### src/rtl/uart_pkg.sv
// Shared UART definitions: parity modes, RX/TX state encodings and the parity helper.
package uart_pkg;

  localparam int unsigned PAR_NONE = 0;
  localparam int unsigned PAR_ODD  = 1;
  localparam int unsigned PAR_EVEN = 2;

  typedef enum logic [2:0] {RxIdle, RxStart, RxData, RxParity, RxStop} rx_state_e;
  typedef enum logic [2:0] {TxIdle, TxStart, TxData, TxParity, TxStop} tx_state_e;

  // Callers zero-extend narrower characters; padding zeros do not change the XOR.
  function automatic logic calc_parity(input int unsigned mode, input logic [7:0] data);
    logic p;
    p = ^data;
    return (mode == PAR_ODD) ? ~p : p;
  endfunction

endpackage

### src/rtl/uart_sync_fifo.sv
// Synchronous FIFO with show-ahead read data, occupancy count and overflow pulse.
module uart_sync_fifo
  import uart_pkg::*;
#(
  parameter int unsigned WIDTH = 8,
  parameter int unsigned DEPTH = 8
) (
  input  logic                     clk,
  input  logic                     rst,
  input  logic                     push,
  input  logic [WIDTH-1:0]         push_dat,
  input  logic                     pop,
  output logic [WIDTH-1:0]         pop_dat,
  output logic                     empty,
  output logic [$clog2(DEPTH):0]   cnt,
  output logic                     ovf
);

  localparam int unsigned AW = $clog2(DEPTH);

  logic [WIDTH-1:0] mem_q [DEPTH];
  logic [AW-1:0]    wr_ptr_q, rd_ptr_q;
  logic [AW:0]      cnt_q;
  logic             ovf_q;
  logic             full, do_push, do_pop;

  assign full    = (cnt_q == (AW+1)'(DEPTH));
  assign empty   = (cnt_q == '0);
  assign do_pop  = pop && !empty;
  // A pop in the same cycle frees the slot, so a write to a full FIFO still lands.
  assign do_push = push && (!full || do_pop);

  always_ff @(posedge clk) begin
    if (rst) begin
      wr_ptr_q <= '0;
      rd_ptr_q <= '0;
      cnt_q    <= '0;
      ovf_q    <= 1'b0;
    end else begin
      if (do_push) wr_ptr_q <= wr_ptr_q + AW'(1);
      if (do_pop)  rd_ptr_q <= rd_ptr_q + AW'(1);
      case ({do_push, do_pop})
        2'b10:   cnt_q <= cnt_q + (AW+1)'(1);
        2'b01:   cnt_q <= cnt_q - (AW+1)'(1);
        default: cnt_q <= cnt_q;
      endcase
      ovf_q <= push && !do_push;
    end
  end

  always_ff @(posedge clk) begin
    if (do_push) mem_q[wr_ptr_q] <= push_dat;
  end

  assign pop_dat = mem_q[rd_ptr_q];
  assign cnt     = cnt_q;
  assign ovf     = ovf_q;

endmodule

### src/rtl/uart_echo_fifo.sv
// UART receiver + FIFO + transmitter; echo mode retransmits received characters.
// Optional UART_ECHO_ERRDROP_EN: errored characters are not written in echo mode.
module uart_echo_fifo
  import uart_pkg::*;
#(
  parameter int unsigned CLKS_PER_BIT = 16,
  parameter int unsigned DATA_BITS    = 8,
  parameter int unsigned PARITY       = 0,
  parameter int unsigned FIFO_DEPTH   = 8
) (
  input  logic                          clk,
  input  logic                          rst,
  input  logic                          rxd,
  output logic                          txd,
  input  logic                          cts_n,
  input  logic                          echo_en,
  input  logic                          wr_en,
  input  logic [DATA_BITS-1:0]          wr_dat,
  output logic [DATA_BITS-1:0]          rx_dat,
  output logic                          rx_vld,
  output logic                          frm_err,
  output logic                          pty_err,
  output logic                          ovf,
  output logic [$clog2(FIFO_DEPTH):0]   fifo_cnt,
  output logic                          tx_bsy
);

  localparam int unsigned CW        = $clog2(CLKS_PER_BIT);
  localparam logic [CW-1:0] BIT_LAST  = CW'(CLKS_PER_BIT - 1);
  localparam logic [CW-1:0] HALF_LAST = CW'(CLKS_PER_BIT / 2 - 1);
  localparam logic [2:0]    IDX_LAST  = 3'(DATA_BITS - 1);
  localparam bit            HAS_PAR   = (PARITY != PAR_NONE);

  // Receive path
  logic rxd_meta_q, rxd_sync_q, rxd_prev_q;

  always_ff @(posedge clk) begin
    if (rst) begin
      rxd_meta_q <= 1'b1;
      rxd_sync_q <= 1'b1;
      rxd_prev_q <= 1'b1;
    end else begin
      rxd_meta_q <= rxd;
      rxd_sync_q <= rxd_meta_q;
      rxd_prev_q <= rxd_sync_q;
    end
  end

  rx_state_e            rx_state_q, rx_state_d;
  logic [CW-1:0]        rx_cnt_q, rx_cnt_d;
  logic [2:0]           rx_idx_q, rx_idx_d;
  logic [DATA_BITS-1:0] rx_sh_q, rx_sh_d, rx_dat_q, rx_dat_d;
  logic                 rx_par_q, rx_par_d;
  logic                 rx_vld_q, rx_vld_d, frm_err_q, frm_err_d, pty_err_q, pty_err_d;
  logic                 rx_tick;

  assign rx_tick = (rx_cnt_q == BIT_LAST);

  always_comb begin
    rx_state_d = rx_state_q;
    rx_cnt_d   = rx_cnt_q + CW'(1);
    rx_idx_d   = rx_idx_q;
    rx_sh_d    = rx_sh_q;
    rx_par_d   = rx_par_q;
    rx_dat_d   = rx_dat_q;
    rx_vld_d   = 1'b0;
    frm_err_d  = 1'b0;
    pty_err_d  = 1'b0;
    unique case (rx_state_q)
      RxIdle: begin
        rx_cnt_d = '0;
        if (rxd_prev_q && !rxd_sync_q) rx_state_d = RxStart;
      end
      RxStart: begin
        if (rx_cnt_q == HALF_LAST) begin
          rx_cnt_d   = '0;
          rx_idx_d   = '0;
          rx_state_d = rxd_sync_q ? RxIdle : RxData;
        end
      end
      RxData: begin
        if (rx_tick) begin
          rx_cnt_d = '0;
          rx_sh_d  = {rxd_sync_q, rx_sh_q[DATA_BITS-1:1]};
          rx_idx_d = rx_idx_q + 3'(1);
          if (rx_idx_q == IDX_LAST) rx_state_d = HAS_PAR ? RxParity : RxStop;
        end
      end
      RxParity: begin
        if (rx_tick) begin
          rx_cnt_d   = '0;
          rx_par_d   = rxd_sync_q;
          rx_state_d = RxStop;
        end
      end
      RxStop: begin
        if (rx_tick) begin
          rx_cnt_d   = '0;
          rx_state_d = RxIdle;
          rx_vld_d   = 1'b1;
          rx_dat_d   = rx_sh_q;
          frm_err_d  = !rxd_sync_q;
          pty_err_d  = HAS_PAR && (rx_par_q != calc_parity(PARITY, 8'(rx_sh_q)));
        end
      end
      default: rx_state_d = RxIdle;
    endcase
  end

  // FIFO write source selection
  logic                 fifo_push, fifo_pop, fifo_empty;
  logic [DATA_BITS-1:0] fifo_wdat, fifo_rdat;

`ifdef UART_ECHO_ERRDROP_EN
  assign fifo_push = echo_en ? (rx_vld_q && !frm_err_q && !pty_err_q) : wr_en;
`else
  assign fifo_push = echo_en ? rx_vld_q : wr_en;
`endif
  assign fifo_wdat = echo_en ? rx_dat_q : wr_dat;

  uart_sync_fifo #(
    .WIDTH (DATA_BITS),
    .DEPTH (FIFO_DEPTH)
  ) u_fifo (
    .clk      (clk),
    .rst      (rst),
    .push     (fifo_push),
    .push_dat (fifo_wdat),
    .pop      (fifo_pop),
    .pop_dat  (fifo_rdat),
    .empty    (fifo_empty),
    .cnt      (fifo_cnt),
    .ovf      (ovf)
  );

  // Transmit path
  tx_state_e            tx_state_q, tx_state_d;
  logic [CW-1:0]        tx_cnt_q, tx_cnt_d;
  logic [2:0]           tx_idx_q, tx_idx_d;
  logic [DATA_BITS-1:0] tx_sh_q, tx_sh_d;
  logic                 tx_par_q, tx_par_d;
  logic                 tx_tick;

  assign tx_tick = (tx_cnt_q == BIT_LAST);

  always_comb begin
    tx_state_d = tx_state_q;
    tx_cnt_d   = tx_cnt_q + CW'(1);
    tx_idx_d   = tx_idx_q;
    tx_sh_d    = tx_sh_q;
    tx_par_d   = tx_par_q;
    fifo_pop   = 1'b0;
    txd        = 1'b1;
    unique case (tx_state_q)
      TxIdle: begin
        tx_cnt_d = '0;
        if (!fifo_empty && !cts_n) begin
          fifo_pop   = 1'b1;
          tx_sh_d    = fifo_rdat;
          tx_par_d   = calc_parity(PARITY, 8'(fifo_rdat));
          tx_state_d = TxStart;
        end
      end
      TxStart: begin
        txd = 1'b0;
        if (tx_tick) begin
          tx_cnt_d   = '0;
          tx_idx_d   = '0;
          tx_state_d = TxData;
        end
      end
      TxData: begin
        txd = tx_sh_q[0];
        if (tx_tick) begin
          tx_cnt_d = '0;
          tx_sh_d  = tx_sh_q >> 1;
          tx_idx_d = tx_idx_q + 3'(1);
          if (tx_idx_q == IDX_LAST) tx_state_d = HAS_PAR ? TxParity : TxStop;
        end
      end
      TxParity: begin
        txd = tx_par_q;
        if (tx_tick) begin
          tx_cnt_d   = '0;
          tx_state_d = TxStop;
        end
      end
      TxStop: begin
        if (tx_tick) begin
          tx_cnt_d   = '0;
          tx_state_d = TxIdle;
        end
      end
      default: tx_state_d = TxIdle;
    endcase
  end

  always_ff @(posedge clk) begin
    if (rst) begin
      rx_state_q <= RxIdle;
      rx_cnt_q   <= '0;
      rx_idx_q   <= '0;
      rx_sh_q    <= '0;
      rx_par_q   <= 1'b0;
      rx_dat_q   <= '0;
      rx_vld_q   <= 1'b0;
      frm_err_q  <= 1'b0;
      pty_err_q  <= 1'b0;
      tx_state_q <= TxIdle;
      tx_cnt_q   <= '0;
      tx_idx_q   <= '0;
      tx_sh_q    <= '0;
      tx_par_q   <= 1'b0;
    end else begin
      rx_state_q <= rx_state_d;
      rx_cnt_q   <= rx_cnt_d;
      rx_idx_q   <= rx_idx_d;
      rx_sh_q    <= rx_sh_d;
      rx_par_q   <= rx_par_d;
      rx_dat_q   <= rx_dat_d;
      rx_vld_q   <= rx_vld_d;
      frm_err_q  <= frm_err_d;
      pty_err_q  <= pty_err_d;
      tx_state_q <= tx_state_d;
      tx_cnt_q   <= tx_cnt_d;
      tx_idx_q   <= tx_idx_d;
      tx_sh_q    <= tx_sh_d;
      tx_par_q   <= tx_par_d;
    end
  end

  assign rx_dat  = rx_dat_q;
  assign rx_vld  = rx_vld_q;
  assign frm_err = frm_err_q;
  assign pty_err = pty_err_q;
  assign tx_bsy  = (tx_state_q != TxIdle);

endmodule

### config.mk
export PLATFORM = asap7
export DESIGN_NAME = uart_echo_fifo
export DESIGN_NICKNAME = d
export VERILOG_FILES = /design/src/rtl/uart_pkg.sv /design/src/rtl/uart_sync_fifo.sv /design/src/rtl/uart_echo_fifo.sv
export SDC_FILE = /design/constraint.sdc
export NUM_CORES = 1
export LEC_CHECK = 0
export ABC_AREA = 1
export BUFFER_PORTS_ARGS = -buffer_cell BUFx2_ASAP7_75t_R
export CORE_UTILIZATION = 43
export CORNER = BC
export CTS_BUF_LIST = BUFx8_ASAP7_75t_R
export DETAILED_ROUTE_END_ITERATION = 12
export GPL_TIMING_DRIVEN = 0
export MAX_ROUTING_LAYER = M5
export PLACE_DENSITY = 0.58
export SYNTH_ARGS = -nofsm -noshare
export SYNTH_HDL_FRONTEND = slang
export SYNTH_SLANG_ARGS = --single-unit
### constraint.sdc
# times in ps, capacitances in fF
create_clock -name clk -period 245 [get_ports clk]
set_clock_uncertainty 10 [all_clocks]
set_input_delay 36.75 -clock clk [delete_from_list [all_inputs] [get_ports clk]]
set_output_delay 36.75 -clock clk [all_outputs]
set_load 0.5 [all_outputs]
# [Word-level counts from Yosys, hierarchy flattened]
# Memories as Yosys holds them, arrays and structs flattened. A register that Yosys moved wholly into a read port is not among the register bits.
# Index checks and enable logic that the tools add are counted.
[op_classes] bitwise_logic=2 reduce_logical=32 magnitude_cmp=0 addsub=8 shifts=0 n_eq_ne=28 multipliers=0 muxes=39 div=0
[op_table] cell="$mux 3" count=17
[op_table] cell="$pmux 3 s5" count=2
[op_table] cell="$mux 8" count=3
[op_table] cell="$ne 2x2->1 const B" count=12
[op_table] cell="$pmux 4 s2" count=2
[op_table] cell="$pmux 8 s2" count=1
[op_table] cell="$add 3x1->3 const B" count=4
[op_table] cell="$add 4x1->4 const B" count=3
[op_table] cell="$eq 3x2->1 const B" count=4
[op_table] cell="$eq 3x3->1 const B" count=4
[op_table] cell="$eq 4x4->1 const B" count=3
[op_table] cell="$mux 4" count=3
[op_table] cell="$pmux 3 s2" count=2
[op_table] cell="$pmux 4 s3" count=1
[op_table] cell="$reduce_and 6->1" count=2
[op_table] cell="$reduce_and 3->1" count=3
[op_table] cell="$reduce_bool 2->1" count=4
[op_table] cell="$reduce_xor 8->1" count=1
[op_table] cell="$eq 3x1->1 const B" count=2
[op_table] cell="$logic_not 3->1" count=2
[op_table] cell="$mux 1" count=6
[op_table] cell="$reduce_and 2->1" count=3
[op_table] cell="$reduce_or 3->1" count=2
[op_table] cell="$logic_and 1x1->1" count=5
[op_table] cell="other kinds (13)" count=18
[totals] word_cells=129 mem_count=1 latchBits=0 in_bits=14 out_inout_bits=18 romBits=0 ram_bits=64 register_bits=61
[memory_table] name="u_fifo.mem_q" words=8 width=8 rd=1 rd_ports_with_merged_regs=1 write_ports=1 line_no="uart_sync_fifo.sv:21" text="logic [WIDTH-1:0] mem_q [DEPTH];"

# [Depth between registers and ports, before layout]
# Gate-level depths: netlist of run 1.
[logic_depth] depth_word=10 mapped_depth=12 depth_no_buf=11

# [Cells and area by module]
# Synthesis of run 1 repeated with hierarchy kept, for this count alone.
[hier_totals] cells_unflattened=713 area_unflattened_um2=93.327
[modules_own_cells] module="uart_sync_fifo" area_per_inst_um2=52.473 seq_area_each_um2=22.745 cells_per_inst=396 n_inst=1
[modules_own_cells] module="uart_echo_fifo" area_per_inst_um2=40.853 seq_area_each_um2=14.580 cells_per_inst=317 n_inst=1

# [Worst setup path before layout of run 1]
# No wires, ideal clock.
[synth_path] kind="reg-to-reg" start="reg u_fifo.cnt_q[2] (netlist: u_fifo.cnt[2])" end="mem u_fifo.mem_q[5][2]" period_less_slack_ps=231.0 stages_incl_launch_ff=12 n_path_buf=2 slack_ps=14.0 arrival_ps=205.9 setup_ps=15.1 required_ps=219.9 cell_sequence="DFFHQNx1 AND3x1 AO21x2 NOR2x2 INVx4 NAND2x2 AND2x4 NAND2x2 BUFx6f BUFx12f OA21x2 NOR2x2"
[synth_via] elab_chain_cells=10 elab_cells_between_ends=12 classes_between="eq/ne (1); mux (4); reduce/logical (7)"
[synth_lines] item="start: declaration" line_no="uart_sync_fifo.sv:23" text="logic [AW:0] cnt_q;"
[synth_lines] item="start signal: assignment" line_no="uart_sync_fifo.sv:43" text="2'b10: cnt_q <= cnt_q + (AW+1)'(1);"
[synth_lines] item="start signal: assignment" line_no="uart_sync_fifo.sv:44" text="2'b01: cnt_q <= cnt_q - (AW+1)'(1);"
[synth_lines] item="start signal: assignment" line_no="uart_sync_fifo.sv:45" text="default: cnt_q <= cnt_q;"
[synth_lines] item="$logic_not 4->1" line_no="uart_sync_fifo.sv:28" text="assign empty = (cnt_q == '0);"
[synth_lines] item="$logic_not 1->1" line_no="uart_sync_fifo.sv:29, uart_echo_fifo.sv:157"
[synth_lines] item="$logic_and 1x1->1" line_no="uart_echo_fifo.sv:157" text="if (!fifo_empty && !cts_n) begin"
[synth_lines] item="$mux 1" line_no="uart_echo_fifo.sv:157"
[synth_lines] item="$mux 1" line_no="uart_echo_fifo.sv:154" text="unique case (tx_state_q)"
[synth_lines] item="$logic_and 1x1->1" line_no="uart_sync_fifo.sv:29" text="assign do_pop = pop && !empty;"
[synth_lines] item="$logic_or 1x1->1 (*)" line_no="uart_sync_fifo.sv:31" text="assign do_push = push && (!full || do_pop);"
[synth_lines] item="$logic_and 1x1->1 (*)" line_no="uart_sync_fifo.sv:31"
[synth_lines] item="$mux 1 (*)" line_no="uart_sync_fifo.sv:52" text="if (do_push) mem_q[wr_ptr_q] <= push_dat;"
[synth_lines] item="$mux 1 (implied by the code) (*)" line_no="uart_sync_fifo.sv:52"
[synth_lines] item="end: declaration" line_no="uart_sync_fifo.sv:21"
# Every way passes the cells marked *; elsewhere a longest branch is shown, timed or not.

# [Worst setup path after layout of run 1]
[layout_path] start="reg u_fifo.cnt_q[0] (netlist: u_fifo.cnt[0])" end="mem u_fifo.mem_q[1][4]"
# The elaborated chain is that of the path after synthesis.

==> key figures, run 1 <==
Worst hold path
  • Worst hold stages: 3
  • Worst min-delay path class: in -> reg

Outcome
  • Outcome: finished clean

STA
  • Fmax: 4.24 GHz
  • Final slew viol count: 0
  • Period utilization: 0.962
  • Worst-Margin Slew: 76.8 ps
  • Final setup violation count: 0
  • Slew HR: 0.760
  • Final min period: 236 ps
  • Hold Vio Cnt, Final: 0
  • Unrepaired setup endpoints after global routing: no

Finish
  • Share of layout cells above drive strength 1: 0.308
  • Final non-filler cell total: 966
  • N_diodes: 0
  • Area growth, synth to finish: 11.4%
  • Final layout net count: 858
  • Final Util: 0.490

Synthesis
  • Post-synthesis sequential area ratio: 0.380
  • Avg Inst Size Synth: 0.126 µm²
  • Cells after Synth: 783
  • Synth Warn #: 1
  • Mapped Area: 98.3 µm²
  • Yosys cell types: 34
  • Synth Net Count: 798
  • Flop and latch count out of synthesis: 128

Floorplanning
  • Ports: 32
  • Die Wd: 17.1 µm
  • Die extent in y: 17.1 µm
  • Die area: 293 µm²
  • Core Region: 224 µm²
  • # rows: 55
  • Initial core utilization: 0.439

CTS
  • Clock Latency Late Sink: 49 ps
  • CTS H-Tree Depth: 4
  • CTS buffer count: 17
  • CTS tree: done
  • Root buf cell: BUFx8
  • Clock Path Buffers: 2
  • Clock-pin slew on the worst setup and hold paths: 13 ps
  • CTS sink count: 128

Run
  • Max cap viols: 0

Global route
  • Vias in the first global route: 6526
  • Gr usage total: 0.113
  • Overflow after GRT: 0
  • Global-route wire length before repair: 3.27 mm
  • Largest net degree at the start of global routing: 17

Setup path
  • Critical setup path kind: reg -> reg
  • Worst R2R End: u_fifo.mem_q[1][4]
  • Reg2reg start: u_fifo.cnt[0]
  • Crit path from: u_fifo.cnt[0]
  • Worst EP arrival: 265 ps
  • CP endpoint kind: flip-flop
  • Worst EP required: 275 ps
  • Crit path to: u_fifo.mem_q[1][4]
  • Crit Path Max Fanout: 10
  • FF-to-FF setup slack: 9 ps
  • CP Launch Type: flip-flop
  • Worst R2R Path Depth: 11

Placed design
  • PortBufs: 28
  • GP Congestion: 0.634
  • HPWL Detailed: 1.52 mm
  • # placed instances: 921

Route
  • Vias per inst: 7.10
  • Via count: 6854
  • WL/cell: 2.17 µm
  • # DRC: 0
  • Number of antenna-violating nets in the routed design: 0
  • DRT Wirelength: 2.09 mm
  • Iteration-0 DRC Markers: 109
  • Drt first pass iters: 4

Power
  • Worst vdd ir: 6720 µV
  • Static Leakage: 70.2 nW
  • Power density cells: 28500 nW/µm²
==> synthesized netlist by cell type <==
cell type | count | share of area
DFFHQNx1 | 128 | 0.38
NOR2x1 | 120 | 0.11
INVx1 | 75 | 0.033
OA21x2 | 73 | 0.076
AND4x1 | 56 | 0.058
NAND2x1 | 56 | 0.050
AOI21x1 | 46 | 0.055
AO21x1 | 43 | 0.038
BUFx2 | 32 | 0.024
OAI21x1 | 32 | 0.038
AND3x1 | 27 | 0.024
OA211x2 | 18 | 0.021
AND2x2 | 15 | 0.013
NOR2x2 | 13 | 0.019
BUFx3 | 10 | 0.0089
XOR2x2 | 8 | 0.013
NAND2x2 | 5 | 0.0074
AO22x1 | 4 | 0.0053
BUFx6f | 4 | 0.0059
AOI211x1 | 2 | 0.0036
INVx4 | 2 | 0.0018
OR3x1 | 2 | 0.0018
AND2x4 | 1 | 0.0015
AO21x2 | 1 | 0.0010
AO32x1 | 1 | 0.0012
BUFx12f | 1 | 0.0027
BUFx4 | 1 | 0.0010
FAx1 | 1 | 0.0021
INVx3 | 1 | 0.00074
INVx5 | 1 | 0.0010
NAND3x1 | 1 | 0.0016
OR2x2 | 1 | 0.00089
TIELOx1 | 1 | 0.00045
XNOR2x2 | 1 | 0.0016
==> per-layer routing <==
metal	global-route usage	wire length, µm
M6	-	0
M7	-	0
M5	0.0167	32
M3	0.173	1040
M4	0.0218	137
M2	0.210	885
==> flip-flops by register name (all words and copies together), names as in the netlist, named ones only <==
signal	flops
u_fifo.mem_q	64
rx_dat	8
rx_sh_q	8
tx_sh_q	8
rx_cnt_q	4
tx_cnt_q	4
u_fifo.cnt	4
rx_idx_q	3
rx_state_q	3
tx_idx_q	3
tx_state_q	3
u_fifo.rd_ptr_q	3
u_fifo.wr_ptr_q	3
frm_err	1
rx_vld	1
rxd_meta_q	1
rxd_prev_q	1
rxd_sync_q	1
tx_par_q	1
u_fifo.ovf	1
==> metrics by stage <==
stage | hold slack [ps] | area (µm²) | setup TNS (ps) | total power, mW | worst slack [ps]
final | 3.72 | 110 | 0 | 3.12 | 9.30
after global routing | 2.95 | 110 | 0 | 3.21 | 0.529
after CTS | 2.61 | 108 | 0 | 3.08 | 0.0242
after detailed placement | 21.7 | 104 | -74.3 | 2.37 | -7.83
after global placement | 21.1 | 104 | -58.0 | 2.35 | -6.25
after floorplan | 20.4 | 98.3 | 0 | 2.23 | 14.0
==> layout make-up <==
type	instances	area, µm²
clock buffer	17	2.97
clock inverter	15	1.57
tie	1	0.0437
tap	110	3.21
multi-input combinational	528	53.2
fill	1144	114
timing repair buffer	40	3.08
sequential	128	37.4
buffer	48	4.40
inverter	79	3.66
==> timing repair <==
item,in CTS,in global routing
endpoints found under the hold margin,1,0
setup buffers,1,10
setup endpoints to repair,10,23
hold buffers,1,0
resized for setup,2,6
gates cloned,0,1
pin swaps,0,4
==> cells in the final DEF, fill, tap and decap left out, types with 7 or more instances in the layout <==
cell type  Yosys  routed
OA211x2       18      18
NOR2x2        13      13
AND4x1        56      56
BUFx8          0      17
AOI21x1       46      46
INVx1         75      75
NOR2x1       120     120
OAI21x1       32      32
DFFHQNx1     128     125
BUFx2         32      60
AND3x1        27      27
XOR2x2         8       8
INVx5          1       7
NAND2x1       56      56
AO21x1        43      43
BUFx3         10      22
OA21x2        73      73
AND2x2        15      16
==> worst min path at each step <==
stage,startpoint,end,slack [ps]
after floorplan,rxd_meta_q,rxd_sync_q,20
after CTS,rst,u_fifo.cnt[1],3
final,rst,tx_sh_q[1],4
after global placement,rxd_meta_q,rxd_sync_q,21
after global routing,rxd,rxd_meta_q,3
after detailed placement,rxd_meta_q,rxd_sync_q,22
==> worst max-delay path, stage by stage (launching register included) <==
cell      delay [ps]
DFFHQNx1          42
AND3x1            20
AO21x2            22
NOR2x2            13
INVx4             11
NAND2x2           12
AND2x4            20
NAND2x2            9
BUFx6f            18
BUFx12f           15
OA21x2            20
NOR2x2             7
==> power breakdown <==
| group | total (mW) | switching [mW] | internal, mW |
|---|---|---|---|
| sequential | 1.15 | 0.104 | 1.04 |
| combinational | 1.25 | 0.674 | 0.580 |
| clock | 0.717 | 0.365 | 0.352 |
| total | 3.12 | 1.14 | 1.97 |
==> cell families after synthesis <==
logic type      after synthesis  synth area share
simple gates                297             0.285
compound gates              220             0.239
flops                       128             0.380
buf+inv                     127            0.0792
xor+xnor                      9            0.0147
fa+ha+maj                     1           0.00208
other cells                   1          0.000445
Note: power is estimated with default switching activity, not from simulation.
==> inputs of run 2 (changes only) <==
--- a/config.mk
+++ b/config.mk
@@ -7,13 +7,13 @@
 export LEC_CHECK = 0
 export ABC_AREA = 1
 export BUFFER_PORTS_ARGS = -buffer_cell BUFx2_ASAP7_75t_R
-export CORE_UTILIZATION = 43
+export CORE_UTILIZATION = 63
 export CORNER = BC
 export CTS_BUF_LIST = BUFx8_ASAP7_75t_R
 export DETAILED_ROUTE_END_ITERATION = 12
 export GPL_TIMING_DRIVEN = 0
 export MAX_ROUTING_LAYER = M5
-export PLACE_DENSITY = 0.58
+export PLACE_DENSITY = 0.8
 export SYNTH_ARGS = -nofsm -noshare
 export SYNTH_HDL_FRONTEND = slang
 export SYNTH_SLANG_ARGS = --single-unit
==> run 2 against run 1 <==
Net effect: hold slack got worse by 0.90 ps; highest routed layer unchanged; combinational power barely moved; critical path type unchanged; sequential power barely moved; non-clock buffer count fell by 2; via count rose by 1.4%.
==> key figures, run 2 (synthesized netlist as in run 1, its figures left out) <==
CTS
  • Clock Latency Late Sink: 49 ps (about the same)
  • CTS sink count: 128 (unchanged)
  • Clock-pin slew on the worst setup and hold paths: 13 ps (about the same)
  • CTS buffer count: 17 (unchanged)
  • CTS tree: done
  • CTS H-Tree Depth: 4 (unchanged)
  • Root buf cell: BUFx8
  • Clock Path Buffers: 2 (unchanged)

STA
  • Fmax: 4.19 GHz (-1.2%)
  • Period utilization: 0.974 (+0.0120)
  • Setup TNS: 0 ps (unchanged)
  • Final min period: 239 ps (+2.94 ps)
  • Hold WS: 2.82 ps (-0.898 ps)
  • Final setup violation count: 0 (unchanged)
  • Hold Vio Cnt, Final: 0 (unchanged)
  • Slew HR: 0.772 (+0.0120)
  • Worst-Margin Slew: 73.0 ps (-3.83 ps)
  • Final slew viol count: 0 (unchanged)
  • Unrepaired setup endpoints after global routing: no

Setup path
  • Critical-path top delay cell: DFFHQNx1
  • CP endpoint kind: flip-flop
  • Worst R2R Path Depth: 11 (unchanged)
  • Worst EP required: 274 ps (about the same)
  • CP Launch Type: flip-flop
  • WP depth: 11 (unchanged)
  • FF-to-FF setup slack: 6 ps (-3 ps)
  • Worst R2R End: u_fifo.mem_q[1][3]
  • Worst EP arrival: 268 ps (+2 ps)
  • Delay of the slowest cell on the worst path: 42 ps (about the same)
  • Crit Path Max Fanout: 10 (unchanged)
  • Cell breakdown of the critical path: AND3x1, AO21x2, NOR2x2, INVx4, NAND2x2, AND2x4, NAND2x2, BUFx6f, BUFx12f, OA21x2, NOR2x2
  • Critical setup path kind: reg -> reg
  • Cell family with most CP delay: simple AND/OR/NAND/NOR gates
  • Reg2reg start: u_fifo.cnt[0]
  • Crit path buf inv count: 3 (unchanged)

Power
  • Total power: 3.07 mW (-1.4%)
  • Power density cells: 28400 nW/µm² (-0.11%)
  • Worst vdd ir: 7510 µV (+12%)
  • Static Leakage: 69.5 nW (-1.1%)

Route
  • Via count: 6952 (+1.4%)
  • WL/cell: 2.07 µm (-4.5%)
  • Vias per inst: 7.36 (+3.8%)
  • # DRC: 0 (unchanged)
  • DRT Wirelength: 1.95 mm (-6.6%)
  • Number of antenna-violating nets in the routed design: 0 (unchanged)
  • Drt first pass iters: 3 (-1)
  • Iteration-0 DRC Markers: 181 (+66%)

Placed design
  • HPWL Detailed: 1.42 mm (-6.5%)
  • # placed instances: 901 (-2.2%)
  • GP Congestion: 0.622 (-1.9%)
  • PortBufs: 28 (unchanged)

Finish
  • Final layout net count: 856 (-0.23%)
  • Most common cell after layout, fill and taps aside: DFFHQNx1
  • Area growth, synth to finish: 10.0%
  • Commonest non-fill, non-tap cells in the layout: DFFHQNx1 (125), NOR2x1 (120), INVx1 (77)
  • Max reg flops: 64 (unchanged)
  • N_diodes: 0 (unchanged)
  • Final non-filler cell total: 944 (-2.3%)
  • Most flops, register: u_fifo.mem_q
  • Share of layout cells above drive strength 1: 0.304 (-0.00396)

Global route
  • Global-route wire length before repair: 3.11 mm (-4.8%)
  • Vias in the first global route: 6476 (-0.77%)
  • Gr usage total: 0.150 (+0.0371)
  • Overflow after GRT: 0 (unchanged)
  • Largest net degree at the start of global routing: 17 (unchanged)

Worst hold path
  • Worst min-delay path class: in -> reg
  • Worst hold endpoint: u_fifo.cnt[1]
  • Hold path start: rst
  • Worst hold stages: 3 (unchanged)

Floorplanning
  • # rows: 45 (-18%)
  • Core Region: 151 µm² (-33%)
  • Die Wd: 14.5 µm (-15%)
  • Die area: 210 µm² (-28%)
  • Die extent in y: 14.5 µm (-15%)
  • Ports: 32 (unchanged)
  • Initial core utilization: 0.651 (+0.212)

Outcome
  • Outcome: finished clean

Run
  • Max cap viols: 0 (unchanged)
-- run 2: cell count changes in the layout (fill, tap and decap cells not counted) --
cell / change
BUFx12f: -2
BUFx2: +1
BUFx3: -3
BUFx6f: +2
BUFx8: +2
CKINVDCx5p33: -1
INVx1: +2
INVx2: +2
INVx3: +2
INVx4: +1
INVx5: -6
INVx6: -2
-- run 2: final cells by class --
class	count	area (µm²)
Tap cell	90	2.62
Multi-Input combinational cell	528	53.2
Fill cell	791	42.8
Buffer	48	4.16
Tie cell	1	0.0437
Clock inverter	13	0.860
Clock buffer	19	3.32
Timing Repair Buffer	38	2.90
Inverter	79	3.65
Sequential cell	128	37.4
-- run 2: metrics by stage --
step,cell area (µm²),utilization,setup slack [ps]
floorplan,98.3,-,14.0
global placement,103,0.682,-4.45
detailed placement,103,0.682,-6.73
CTS,107,0.711,0.563
global route,108,0.717,1.19
finish,108,0.717,6.36
-- run 2: worst register-to-register path, stage delays in order, from the launching register on --
cell	delay, ps
DFFHQNx1	42
AND3x1	19
AO21x2	22
NOR2x2	15
INVx4	12
NAND2x2	13
AND2x4	20
NAND2x2	11
BUFx6f	18
BUFx12f	18
OA21x2	22
NOR2x2	7
-- run 2: worst max path at each step --
stage | startpoint | end
5_1_grt | u_fifo.cnt[0] | u_fifo.mem_q[1][2]
6_report | u_fifo.cnt[0] | u_fifo.mem_q[1][3]
3_5_place_dp | u_fifo.cnt[2] | u_fifo.mem_q[1][3]
2_1_floorplan | u_fifo.cnt[2] | u_fifo.mem_q[5][2]
4_1_cts | tx_state_q[1] | u_fifo.mem_q[1][3]
3_3_place_gp | u_fifo.cnt[2] | u_fifo.mem_q[1][3]
-- run 2: timing repair --
action / in CTS / in global routing
endpoints found under the setup margin: 10 / 14
cloned: 0 / 1
setup buffers: 1 / 8
pin swaps: 0 / 2
hold buffers: 1 / 0
resized for setup: 1 / 3
hold endpoints to repair: 1 / 0
-- run 2: where the power goes --
part | total [mW] | switching (mW) | internal, mW
Combinational | 1.23 | 0.668 | 0.563
Clock | 0.693 | 0.324 | 0.369
Sequential | 1.15 | 0.106 | 1.04
Total | 3.07 | 1.10 | 1.98
-- run 2: metal layers --
layer	wire length (µm)	share of wire	vias to the layer above	track usage
M7	0	0	-	-
M3	959	0.49	433	0.226
M5	28	0.014	0	0.0263
M6	0	0	0	-
M1	-	-	2734	-
M4	188	0.096	30	0.0268
M2	777	0.40	3755	0.280
